### config.mk
export PLATFORM = asap7
export DESIGN_NAME = input_conditioner
export DESIGN_NICKNAME = d
export VERILOG_FILES = /design/src/rtl/input_conditioner_pkg.sv /design/src/rtl/input_conditioner_debounce_bit.sv /design/src/rtl/input_conditioner.sv
export SDC_FILE = /design/constraint.sdc
export NUM_CORES = 1
export LEC_CHECK = 0
export ABC_CLOCK_PERIOD_IN_PS = 1240
export BUFFER_PORTS_ARGS = -buffer_cell BUFx4_ASAP7_75t_R
export CORE_ASPECT_RATIO = 1.25
export CORE_MARGIN = 1.5
export CORE_UTILIZATION = 64
export CORNER = WC
export CTS_CLUSTER_DIAMETER = 15
export DETAILED_ROUTE_END_ITERATION = 8
export PLACE_DENSITY = 0.89
export SLEW_MARGIN = 25
export SYNTH_ARGS = -nofsm -noshare
export SYNTH_HDL_FRONTEND = slang
export SYNTH_SLANG_ARGS = --single-unit
### constraint.sdc
# times in ps, capacitances in fF
create_clock -name clk -period 1240 [get_ports clk]
set_clock_uncertainty 5 [all_clocks]
set_input_delay 186 -clock clk [delete_from_list [all_inputs] [get_ports clk]]
set_output_delay 186 -clock clk [all_outputs]
set_load 2 [all_outputs]
### src/rtl/input_conditioner_pkg.sv
// Shared helpers and constants for the input conditioner: width math,
// millisecond prescaler derivation and per-channel reset levels.
package input_conditioner_pkg;

   // Ceiling log2; returns 0 for values of 0 or 1.
   function automatic int clog2(input int value);
      int result;
      result = 0;
      while ((64'd1 << result) < 64'(value)) begin
         result = result + 1;
      end
      return result;
   endfunction

   // Clock cycles per millisecond tick.
   function automatic int tick_div(input int clkspeed);
      return clkspeed / 1000;
   endfunction

   // Prescaler counter width; at least one bit even when tick_div is 1.
   function automatic int tick_width(input int clkspeed);
      int w;
      w = clog2(tick_div(clkspeed));
      return (w < 1) ? 1 : w;
   endfunction

   // Synchroniser reset levels, expressed after any pin inversion.
   // The select channel resetting to 0 corresponds to a released (high) pin.
   localparam logic SW_INACTIVE  = 1'b0;
   localparam logic SEL_INACTIVE = 1'b0;

endpackage

### src/rtl/input_conditioner_debounce_bit.sv
// One conditioned input: two-flop synchroniser followed by a tick-qualified
// stability counter. A new level is accepted only after DEBOUNCE_MS
// consecutive ticks all see it differing from the current stable level.
module debounce_bit
   import input_conditioner_pkg::*;
#(
   parameter int   DEBOUNCE_MS = 10,
   parameter logic INVERT      = 1'b0,
   parameter logic INACTIVE    = 1'b0
) (
   input  logic clk,
   input  logic reset_b,
   input  logic tick,
   input  logic raw,
   output logic stable
);

   localparam int CNT_W = clog2(DEBOUNCE_MS + 1);
   localparam logic [CNT_W-1:0] CNT_LAST = CNT_W'(DEBOUNCE_MS - 1);

   logic             sync_1;
   logic             s;
   logic [CNT_W-1:0] cnt;

   // Bring the asynchronous pin into the clk domain (inversion applied first).
   always_ff @(posedge clk or negedge reset_b) begin
      if (!reset_b) begin
         sync_1 <= INACTIVE;
         s      <= INACTIVE;
      end else begin
         sync_1 <= raw ^ INVERT;
         s      <= sync_1;
      end
   end

   // Qualify: any cycle where s agrees with stable restarts the count.
   always_ff @(posedge clk or negedge reset_b) begin
      if (!reset_b) begin
         stable <= 1'b0;
         cnt    <= '0;
      end else if (s == stable) begin
         cnt <= '0;
      end else if (tick) begin
         if (cnt == CNT_LAST) begin
            stable <= s;
            cnt    <= '0;
         end else begin
            cnt <= cnt + 1'b1;
         end
      end
   end

endmodule

### src/rtl/input_conditioner.sv
// Synchronises and debounces the switch bank and the active-low select
// button, and produces single-cycle press / change strobes.
module input_conditioner
   import input_conditioner_pkg::*;
#(
   parameter int CLKSPEED    = 50000000,
   parameter int DEBOUNCE_MS = 10,
   parameter int NUM_SW      = 8
) (
   input  logic              clk,
   input  logic              reset_b,
   input  logic [NUM_SW-1:0] sw,
   input  logic              select,
   output logic [NUM_SW-1:0] sw_db,
   output logic              select_db,
   output logic              select_press,
   output logic              sw_changed
);

   localparam int TICK_DIV = tick_div(CLKSPEED);
   localparam int TICK_W   = tick_width(CLKSPEED);
   localparam logic [TICK_W-1:0] TICK_LAST = TICK_W'(TICK_DIV - 1);

   logic [TICK_W-1:0] tick_cnt;
   logic              tick;
   logic [NUM_SW:0]   stable;
   logic [NUM_SW:0]   prev;

   assign tick = (tick_cnt == TICK_LAST);

   // Millisecond prescaler shared by every channel.
   always_ff @(posedge clk or negedge reset_b) begin
      if (!reset_b) begin
         tick_cnt <= '0;
      end else if (tick) begin
         tick_cnt <= '0;
      end else begin
         tick_cnt <= tick_cnt + 1'b1;
      end
   end

   for (genvar i = 0; i < NUM_SW; i++) begin : g_sw
      debounce_bit #(
         .DEBOUNCE_MS (DEBOUNCE_MS),
         .INVERT      (1'b0),
         .INACTIVE    (SW_INACTIVE)
      ) u_db (
         .clk     (clk),
         .reset_b (reset_b),
         .tick    (tick),
         .raw     (sw[i]),
         .stable  (stable[i])
      );
   end

   // The button pin is active-low; invert so the channel is active-high.
   debounce_bit #(
      .DEBOUNCE_MS (DEBOUNCE_MS),
      .INVERT      (1'b1),
      .INACTIVE    (SEL_INACTIVE)
   ) u_sel_db (
      .clk     (clk),
      .reset_b (reset_b),
      .tick    (tick),
      .raw     (select),
      .stable  (stable[NUM_SW])
   );

   assign sw_db     = stable[NUM_SW-1:0];
   assign select_db = stable[NUM_SW];

   // Registered edge detect: strobes fire the cycle after a level commits.
   always_ff @(posedge clk or negedge reset_b) begin
      if (!reset_b) begin
         prev         <= '0;
         select_press <= 1'b0;
         sw_changed   <= 1'b0;
      end else begin
         prev         <= stable;
         select_press <= stable[NUM_SW] & ~prev[NUM_SW];
         sw_changed   <= |(stable[NUM_SW-1:0] ^ prev[NUM_SW-1:0]);
      end
   end

endmodule

After elaboration in Yosys (flattened, before gate mapping)
Index checks and enable logic that the tools add are counted.
- input bits: 11
- output and inout bits: 11
- bits in registers: 90
- logic and storage cells: 129
- bitwise gates (word level): 13
- reduce and logical (&&, ||, !) cells: 19
- muxes and demuxes: 28
- equal/unequal tests: 19
- add/sub/neg operators: 10
- operator list (cell ; count):
    2-to-1 mux 4 bit ; 27
    adder 4 x 1 -> 4 bit (second input constant) ; 9
    equality test 4 bit (second input constant) ; 9
    AND reduction 3 bit ; 9
    nonzero test 2 bit ; 9
    adder 16 x 1 -> 16 bit (second input constant) ; 1
    equality test 16 bit (second input constant) ; 1
    2-to-1 mux 16 bit ; 1
    inverter 1 bit ; 11
    equality test 1 bit ; 9
    OR reduction 8 bit ; 1
    XOR 8 bit ; 1
    AND 1 bit ; 1

Longest topological paths before layout
Gate-level depths: netlist of the first run.
- depth after elaboration: 4
- mapped depth: 7
- gate-level depth less buffers: 5

Hierarchy
From an unflattened synthesis of the first run, not the netlist that was laid out.
- cells, all modules: 373
- area, all modules: 62.067 µm²
- by module, submodules not included (module ; sequential area each (µm²) ; area an instance (µm²) ; cells an instance ; instances):
    debounce_bit at g_sw[0].u_db ... ; 2.654 ; 5.016 ; 31 ; 8
    input_conditioner ; 10.235 ; 16.971 ; 90 ; 1
    debounce_bit at u_sel_db ; 2.654 ; 4.972 ; 35 ; 1

Least setup slack after synthesis of the first run
OpenSTA, ideal clock, no wires.
- path type: flip-flop to flip-flop
- start point: register tick_cnt[0]
- end point: register g_sw[7].u_db.cnt[0]
- buffers on the path: 2
- setup time: 35.0 ps
- cell stages (with the launch flop): 8
- data required time: 1200.0 ps
- clock period less this slack: 503.1 ps
- data arrival time: 463.1 ps
- setup slack: 736.9 ps
- cell sequence: DFFASRHQNx1 OR4x1 OR4x1 OR3x2 BUFx6f BUFx6f NAND2x1 AND3x2
- word-level cells in the longest chain between the ends: 2
- ends and longest elaborated chain (item ; line ; RTL):
    start: declaration ; input_conditioner.sv:24 ; logic [TICK_W-1:0] tick_cnt;
    start signal: assignment ; input_conditioner.sv:38 ; tick_cnt <= tick_cnt + 1'b1;
    equality test 16 bit ; input_conditioner.sv:29 ; assign tick = (tick_cnt == TICK_LAST);
    nonzero test 2 bit (no source line) ; n/a ;
    end signal: assignment ; input_conditioner_debounce_bit.sv:48 ; cnt <= cnt + 1'b1;
    end: declaration ; input_conditioner_debounce_bit.sv:23 ; logic [CNT_W-1:0] cnt;
Every way passes these cells.
A chain may end at the register's enable or synchronous reset.

Worst setup path in the final report of the first run
- start point: register tick_cnt[0]
- end point: register g_sw[6].u_db.cnt[0]
- word-level cells in the longest chain between the ends: 2
- ends and longest elaborated chain (item ; line):
    equality test 16 bit ; input_conditioner.sv:29
    nonzero test 2 bit (no source line) ; n/a
    end signal: assignment ; input_conditioner_debounce_bit.sv:48
    end: declaration ; input_conditioner_debounce_bit.sv:23
Every way passes these cells.

==> results of run 1 <==
==> flip-flops by register name, indices dropped and copies added (netlist names) <==
register and count:
g_sw.u_db.cnt 32, tick_cnt 16, sw_changed 1, select_press 1
g_sw.u_db.stable 8, u_sel_db.s 1, u_sel_db.stable 1, u_sel_db.cnt 4
prev 9, g_sw.u_db.s 8, g_sw.u_db.sync_1 8, u_sel_db.sync_1 1
==> per-layer routing <==
layer / share of wire / vias to the layer above
M1: - / 1402
M2: 0.32 / 2159
M3: 0.57 / 261
M4: 0.085 / 26
M5: 0.026 / 0
M6: 0 / 0
M7: 0 / -
==> metrics by stage <==
| stage | setup WS, ps | cells |
|---|---|---|
| after floorplan | 737 | 483 |
| after global placement | 587 | 553 |
| after detailed placement | 627 | 555 |
| after CTS | 618 | 571 |
| after global routing | 600 | 573 |
| final | 611 | 573 |
==> critical path, stage by stage (launching register included) <==
cell and delay, ps:
DFFASRHQNx1 123, OR4x1 96, OR4x1 120, OR3x2 119, BUFx10 66, NAND2x1 21
AND3x2 44
==> cells in the final DEF, fill, tap and decap left out, types with 6 or more instances in the layout <==
master / netlist / layout
NAND2x1: 12 / 12
AND3x2: 6 / 6
OA21x2: 15 / 15
AOI21x1: 9 / 9
OR4x1: 20 / 20
DFFASRHQNx1: 90 / 90
AO32x1: 15 / 15
AND3x1: 7 / 7
INVx1: 64 / 64
XNOR2x2: 15 / 15
OAI21x1: 6 / 6
AND4x1: 11 / 11
AND2x2: 13 / 13
AO21x1: 11 / 11
BUFx4: 0 / 30
OR3x1: 18 / 18
NOR2x1: 11 / 11
AND5x1: 9 / 9
TIEHIx1: 1 / 90
XOR2x2: 14 / 14
==> worst max path at each step <==
| stage | endpoint | slack [ps] | cells past startpoint |
|---|---|---|---|
| finish | g_sw[6].u_db.cnt[0] | 611 | 6 |
| global route | g_sw[3].u_db.cnt[0] | 600 | 6 |
| CTS | g_sw[6].u_db.cnt[3] | 618 | 6 |
| detailed placement | g_sw[6].u_db.cnt[3] | 627 | 6 |
| global placement | tick_cnt[15] | 587 | 5 |
| floorplan | g_sw[7].u_db.cnt[0] | 737 | 7 |
==> cell families after synthesis <==
logic type / count (synthesis) / synth area share
AND/OR/NAND/NOR: 116 / 0.181
buffers and inverters: 96 / 0.0861
flip-flops: 90 / 0.546
AO/OA/AOI/OAI: 57 / 0.0978
XOR/XNOR: 34 / 0.0884
other: 1 / 0.000700
==> final cells by class <==
cell class | instances | area (sq um) | share of cell area
multi-input cells | 207 | 22.9 | 0.322
repair buffers | 26 | 3.12 | 0.0438
inverters | 64 | 2.80 | 0.0393
clock inverters | 2 | 0.160 | 0.00225
flip-flops and latches | 90 | 34.1 | 0.479
well taps | 80 | 2.33 | 0.0328
clock buffers | 14 | 1.81 | 0.0254
tie cells | 90 | 3.94 | 0.0553
==> power by group <==
| part | switching, mW | internal (mW) |
|---|---|---|
| clock network | 0.0216 | 0.0220 |
| logic | 0.00359 | 0.00145 |
| registers | 0.000417 | 0.0407 |
==> impl_metrics.json, run 1 <==
{
  "outcome": "finished clean",
  "wire_per_inst_microns": 1.71,
  "finalCriticalPeriod_ps": 629,
  "cts_made_buffers": 9,
  "whs_ps": 57.2,
  "critical_path_required_ps": 1301,
  "initial_core_util": 0.657,
  "fillers": 418,
  "cts_root_buf": "BUFx4",
  "fin_area_sq_um": 71.2,
  "worst-setup-path-type": "reg -> reg",
  "drive_above_1_share": 0.223,
  "htreeDepth": 3,
  "yosys_warnings": 1,
  "fin_util": 0.749,
  "holdPathStages": 1,
  "die_x_microns": 11.8,
  "setup_tns_ps": 0,
  "cts.sinks": 90,
  "synthTopCellsByArea": "DFFASRHQNx1 55%, INVx1 4.5%, XNOR2x2 3.8%, XOR2x2 3.6%, OR4x1 3.3%",
  "hold_viol": 0,
  "wl_m2_microns": 310,
  "m2_usage": 0.153,
  "core_sq_um": 95.1,
  "gp_congestion": 0.529,
  "async_flop_share": 1.00,
  "cp-end-kind": "register",
  "dr_wl_m4_microns": 83,
  "holdBufCountCts": 0,
  "grt_start_max_net_pins": 64,
  "yosysTopAreaCell": "DFFASRHQNx1",
  "ys_seq_area_frac": 0.546,
  "yosysMostFrequentCell": "DFFASRHQNx1",
  "clk_latency_ps": 95,
  "cts.path.max_buffers": 2,
  "syn_inst": 394,
  "slew_headroom": 0.419,
  "dpl.hpwl_microns": 695,
  "synth_common_cells": "90 x DFFASRHQNx1, 64 x INVx1, 23 x BUFx2",
  "placed_area_sq_um": 68.7,
  "hold_start": "g_sw[4].u_db.sync_1",
  "critPathLaunch": "tick_cnt[0]",
  "rsz0062_at_grt": "false",
  "die_y_microns": 14.0,
  "dr.first_iter.drc_count": 143,
  "clk_pin_slew_ps": 40,
  "grt_pass1_wl_microns": 1620,
  "fin_nets": 499,
  "wl_m3_microns": 560,
  "crit_arrival_ps": 690,
  "period_share": 0.508,
  "synth_top_area_frac": 0.546,
  "m3_usage": 0.164,
  "finalMaxSlewViolations": 0,
  "whs_endpoint": "g_sw[4].u_db.s",
  "via_per_inst": 6.72,
  "ios": 22,
  "syn_area_sq_um": 62.5,
  "wl_microns": 980,
  "synth_cell_types": 28,
  "drc": 0,
  "tritoncts": "built",
  "grt_overflow_total": 0,
  "vdd_drop_max_uv": 683,
  "grt-busiest-layer": "M3",
  "leakagePower_nw": 708,
  "std_cell_rows": 40,
  "antenna_left": 0,
  "synth_flop_cell": "DFFASRHQNx1",
  "port_buffers": 21,
  "postCtsSetupBuffers": 0,
  "fmax_mhz": 1590,
  "cts_resized": 0,
  "max_cap_viol_count": 0,
  "antennaDiodeCount": 0,
  "areaGrowthSynthToFinish_pct": 14.0,
  "synth-seq-cells": 90,
  "r2r_slack_ps": 611,
  "setup_viol": 0,
  "start_kind": "register",
  "cp_max_fo": 16,
  "r2r-end": "g_sw[6].u_db.cnt[0]",
  "die_area_sq_um": 166,
  "synth_area_per_cell_sq_um": 0.159,
  "tightest_slew_ps": 186,
  "power.density_mw_per_mm2": 1270,
  "grtUsagem4": 0.0197,
  "grtUsageTotal": 0.0735,
  "num_vias": 3848,
  "dr.pass1.iters": 4,
  "r2r_cells": 6,
  "grt_pass1_vias": 3588,
  "holdCritPathClass": "reg -> reg",
  "r2r_start": "tick_cnt[0]",
  "total_power_mw": 0.0905
}
Power figures use the tool's default switching activity.
==> run 2: changes to the inputs <==
- ABC_AREA: unset -> 1
- ABC_CLOCK_PERIOD_IN_PS: 1240 -> 540
- CORE_UTILIZATION: 64 -> 56
- PLACE_DENSITY: 0.89 -> 0.82
- clock period: 1240 -> 540 ps (I/O delays scaled with it)
==> run 2 against run 1 <==
Against the previous run:
- worst hold slack got worse by 47 ps
- sequential power increased by 140%
- non-clock buffer count increased by 13
- maximum frequency increased by 29%
- via count increased by 25%
- final area increased by 27%
- synthesized cell count increased by 43%
- global-route usage decreased by 0.091 points
==> impl_metrics.json, run 2 <==
{
  "crit_arrival_ps": 552,
  "outcome": "finished clean",
  "worst-setup-path-type": "reg -> reg",
  "yosysTopAreaCell": "DFFASRHQNx1",
  "yosys_warnings": 1,
  "core_sq_um": 138,
  "synth-seq-cells": 90,
  "start_kind": "register",
  "wl_microns": 1230,
  "synthTopCellsByArea": "DFFASRHQNx1 43%, NAND2x1 11%, NOR2x1 7.5%, OAI21x1 7.0%, INVx1 4.7%",
  "grtUsageTotal": 0.0726,
  "reg.largest.list": "g_sw.u_db.cnt x32, tick_cnt x16, prev x9",
  "dr.first_iter.drc_count": 122,
  "wl_m3_microns": 689,
  "die_x_microns": 13.7,
  "ios": 22,
  "fin_nets": 698,
  "antenna_left": 0,
  "cts_root_buf": "BUFx4",
  "rsz0062_at_grt": "false",
  "port_buffers": 21,
  "cts.sinks": 90,
  "fmax_mhz": 2050,
  "cts.path.max_buffers": 2,
  "tightest_slew_ps": 193,
  "synth_fa_ha_area_frac": 0,
  "dr_wl_m4_microns": 82,
  "die_y_microns": 16.3,
  "dr.pass1.iters": 3,
  "grt_overflow_total": 0,
  "via_per_inst": 6.11,
  "ys_seq_area_frac": 0.429,
  "synth-xor-area-share": 0.0846,
  "critPathMaxStageDelay_ps": 128,
  "initial_core_util": 0.577,
  "clk_pin_slew_ps": 40,
  "crit_path_top_delay_cell": "DFFASRHQNx1",
  "final_common_cell": "NAND2x1",
  "wl_m2_microns": 436,
  "grt_pass1_wl_microns": 2110,
  "areaGrowthSynthToFinish_pct": 13.8,
  "synth_comb_area_leader": "simple AND/OR/NAND/NOR gates",
  "finalMaxSlewViolations": 0,
  "synth_flop_cell": "DFFASRHQNx1",
  "finalCriticalPeriod_ps": 489,
  "grt_pass1_vias": 4615,
  "synth_common_cells": "100 x NAND2x1, 90 x DFFASRHQNx1, 86 x INVx1",
  "period_share": 0.905,
  "async_flop_share": 1.00,
  "synth_top_area_frac": 0.429,
  "leakagePower_nw": 933,
  "holdCritPathClass": "in -> async",
  "syn_inst": 562,
  "regMostFlops": "g_sw.u_db.cnt",
  "tritoncts": "built",
  "clk_latency_ps": 95,
  "max_cap_viol_count": 0,
  "critical_path_required_ps": 603,
  "largest_reg_flops": 32,
  "top_layer_used": "M5",
  "syn_area_sq_um": 79.6,
  "yosysMostFrequentCell": "NAND2x1",
  "fin_util": 0.657,
  "hold_viol": 0,
  "drc": 0,
  "synthSimpleGateAreaFrac": 0.292,
  "synth_compound_area_frac": 0.123,
  "cts_made_buffers": 9,
  "antennaDiodeCount": 0,
  "setup_tns_ps": 0,
  "crit_chain": "INVx2 > NAND2x2 > NOR2x2 > NAND2x2 > NOR2x2 > BUFx3 > NAND2x1 > NAND2x1",
  "synth_cell_types": 26,
  "grt_start_max_net_pins": 67,
  "fillers": 709,
  "setup_viol": 0,
  "die_area_sq_um": 223,
  "final_cell_mix": "100 x NAND2x1, 90 x DFFASRHQNx1, 90 x TIEHIx1",
  "htreeDepth": 3,
  "wire_per_inst_microns": 1.56,
  "num_vias": 4816,
  "cp-end-kind": "register",
  "synth_area_per_cell_sq_um": 0.142,
  "std_cell_rows": 48,
  "drive_above_1_share": 0.217,
  "dpl.hpwl_microns": 927,
  "slew_headroom": 0.396,
  "gp_congestion": 0.562,
  "vdd_drop_max_uv": 1280,
  "cp_max_fo": 19,
  "power.density_mw_per_mm2": 2460
}
-- run 2: cell types whose count changed after synthesis, sizes merged, moves of 13 or more --
cell | before | now
OA21 | 15 | 2
AO32 | 15 | 0
AOI21 | 9 | 26
NOR2 | 11 | 79
OR4 | 20 | 7
BUF | 32 | 14
OR3 | 19 | 0
INV | 64 | 90
OAI21 | 6 | 48
NAND2 | 12 | 115
-- run 2: critical path: cells and delay by family, from the launching register on --
family / cells / cell delay, ps
and+or+nand+nor: 6 / 199
buffers and inverters: 2 / 118
DFF: 1 / 128
-- run 2: path summary, 6_finish.rpt --
kind	start	endpoint	slack, ps	cells after the start
worst min-delay path	reset_b	g_sw[2].u_db.s	10	2
min in group clk	sw[2]	g_sw[2].u_db.sync_1	13	2
max in group asynchronous	reset_b	g_sw[3].u_db.cnt[3]	375	4
worst max register to register	tick_cnt[6]	g_sw[4].u_db.cnt[3]	51	8
worst min register to register	g_sw[3].u_db.sync_1	g_sw[3].u_db.s	60	1
worst max-delay path	tick_cnt[6]	g_sw[4].u_db.cnt[3]	51	8
-- run 2: layout make-up --
| type | count | area, sq um | area share |
|---|---|---|---|
| Multi-Input combinational cell | 367 | 39.8 | 0.439 |
| Sequential cell | 90 | 34.1 | 0.377 |
| Inverter | 90 | 4.04 | 0.0446 |
| Timing Repair Buffer | 39 | 3.95 | 0.0436 |
| Tie cell | 90 | 3.94 | 0.0435 |
| Tap cell | 96 | 2.80 | 0.0309 |
| Clock buffer | 14 | 1.78 | 0.0196 |
| Clock inverter | 2 | 0.175 | 0.00193 |
-- run 2: layer usage --
layer  up-vias  GRT usage
M1        1863          -
M2        2726      0.156
M5           0     0.0186
M6           0          0
M3         197      0.159
M4          30     0.0177
M7           -          0
-- run 2: report_power, final --
group          switching [mW]  leakage (nW)  internal, mW  total (mW)
Combinational          0.0144           719       0.00816      0.0233
Clock                  0.0509          34.7        0.0495       0.100
Sequential            0.00254           179        0.0960      0.0987
Total                  0.0678           933         0.154       0.222
-- run 2: kinds of logic (layout without fill, tap and decap cells) --
group	after synthesis	in the layout
buffers and inverters	104	145
and+or+nand+nor	238	238
xor gates and xnor gates	42	42
AOI/OAI and AO/OA	87	87
DFF	90	90
other	1	90
-- run 2: what timing repair did --
item / CTS / global route
gates resized for setup: 0 / 0
hold endpoints to repair: 9 / 21
setup buffers: 0 / 0
hold buffers: 9 / 1
-- run 2: metrics by stage --
| stage | power, mW | instance area [sq um] | setup WS (ps) | hold slack (ps) | std cells |
|---|---|---|---|---|---|
| after detailed placement | 0.123 | 87.3 | 59.2 | 62.9 | 760 |
| after global routing | 0.230 | 90.6 | 36.3 | 3.53 | 788 |
| final | 0.222 | 90.6 | 51.1 | 9.86 | 788 |
| after global placement | 0.123 | 87.3 | 70.9 | 62.2 | 760 |
| after CTS | 0.222 | 89.9 | 53.2 | 9.69 | 785 |
| after floorplan | 0.117 | 83.5 | 120 | 47.8 | 651 |
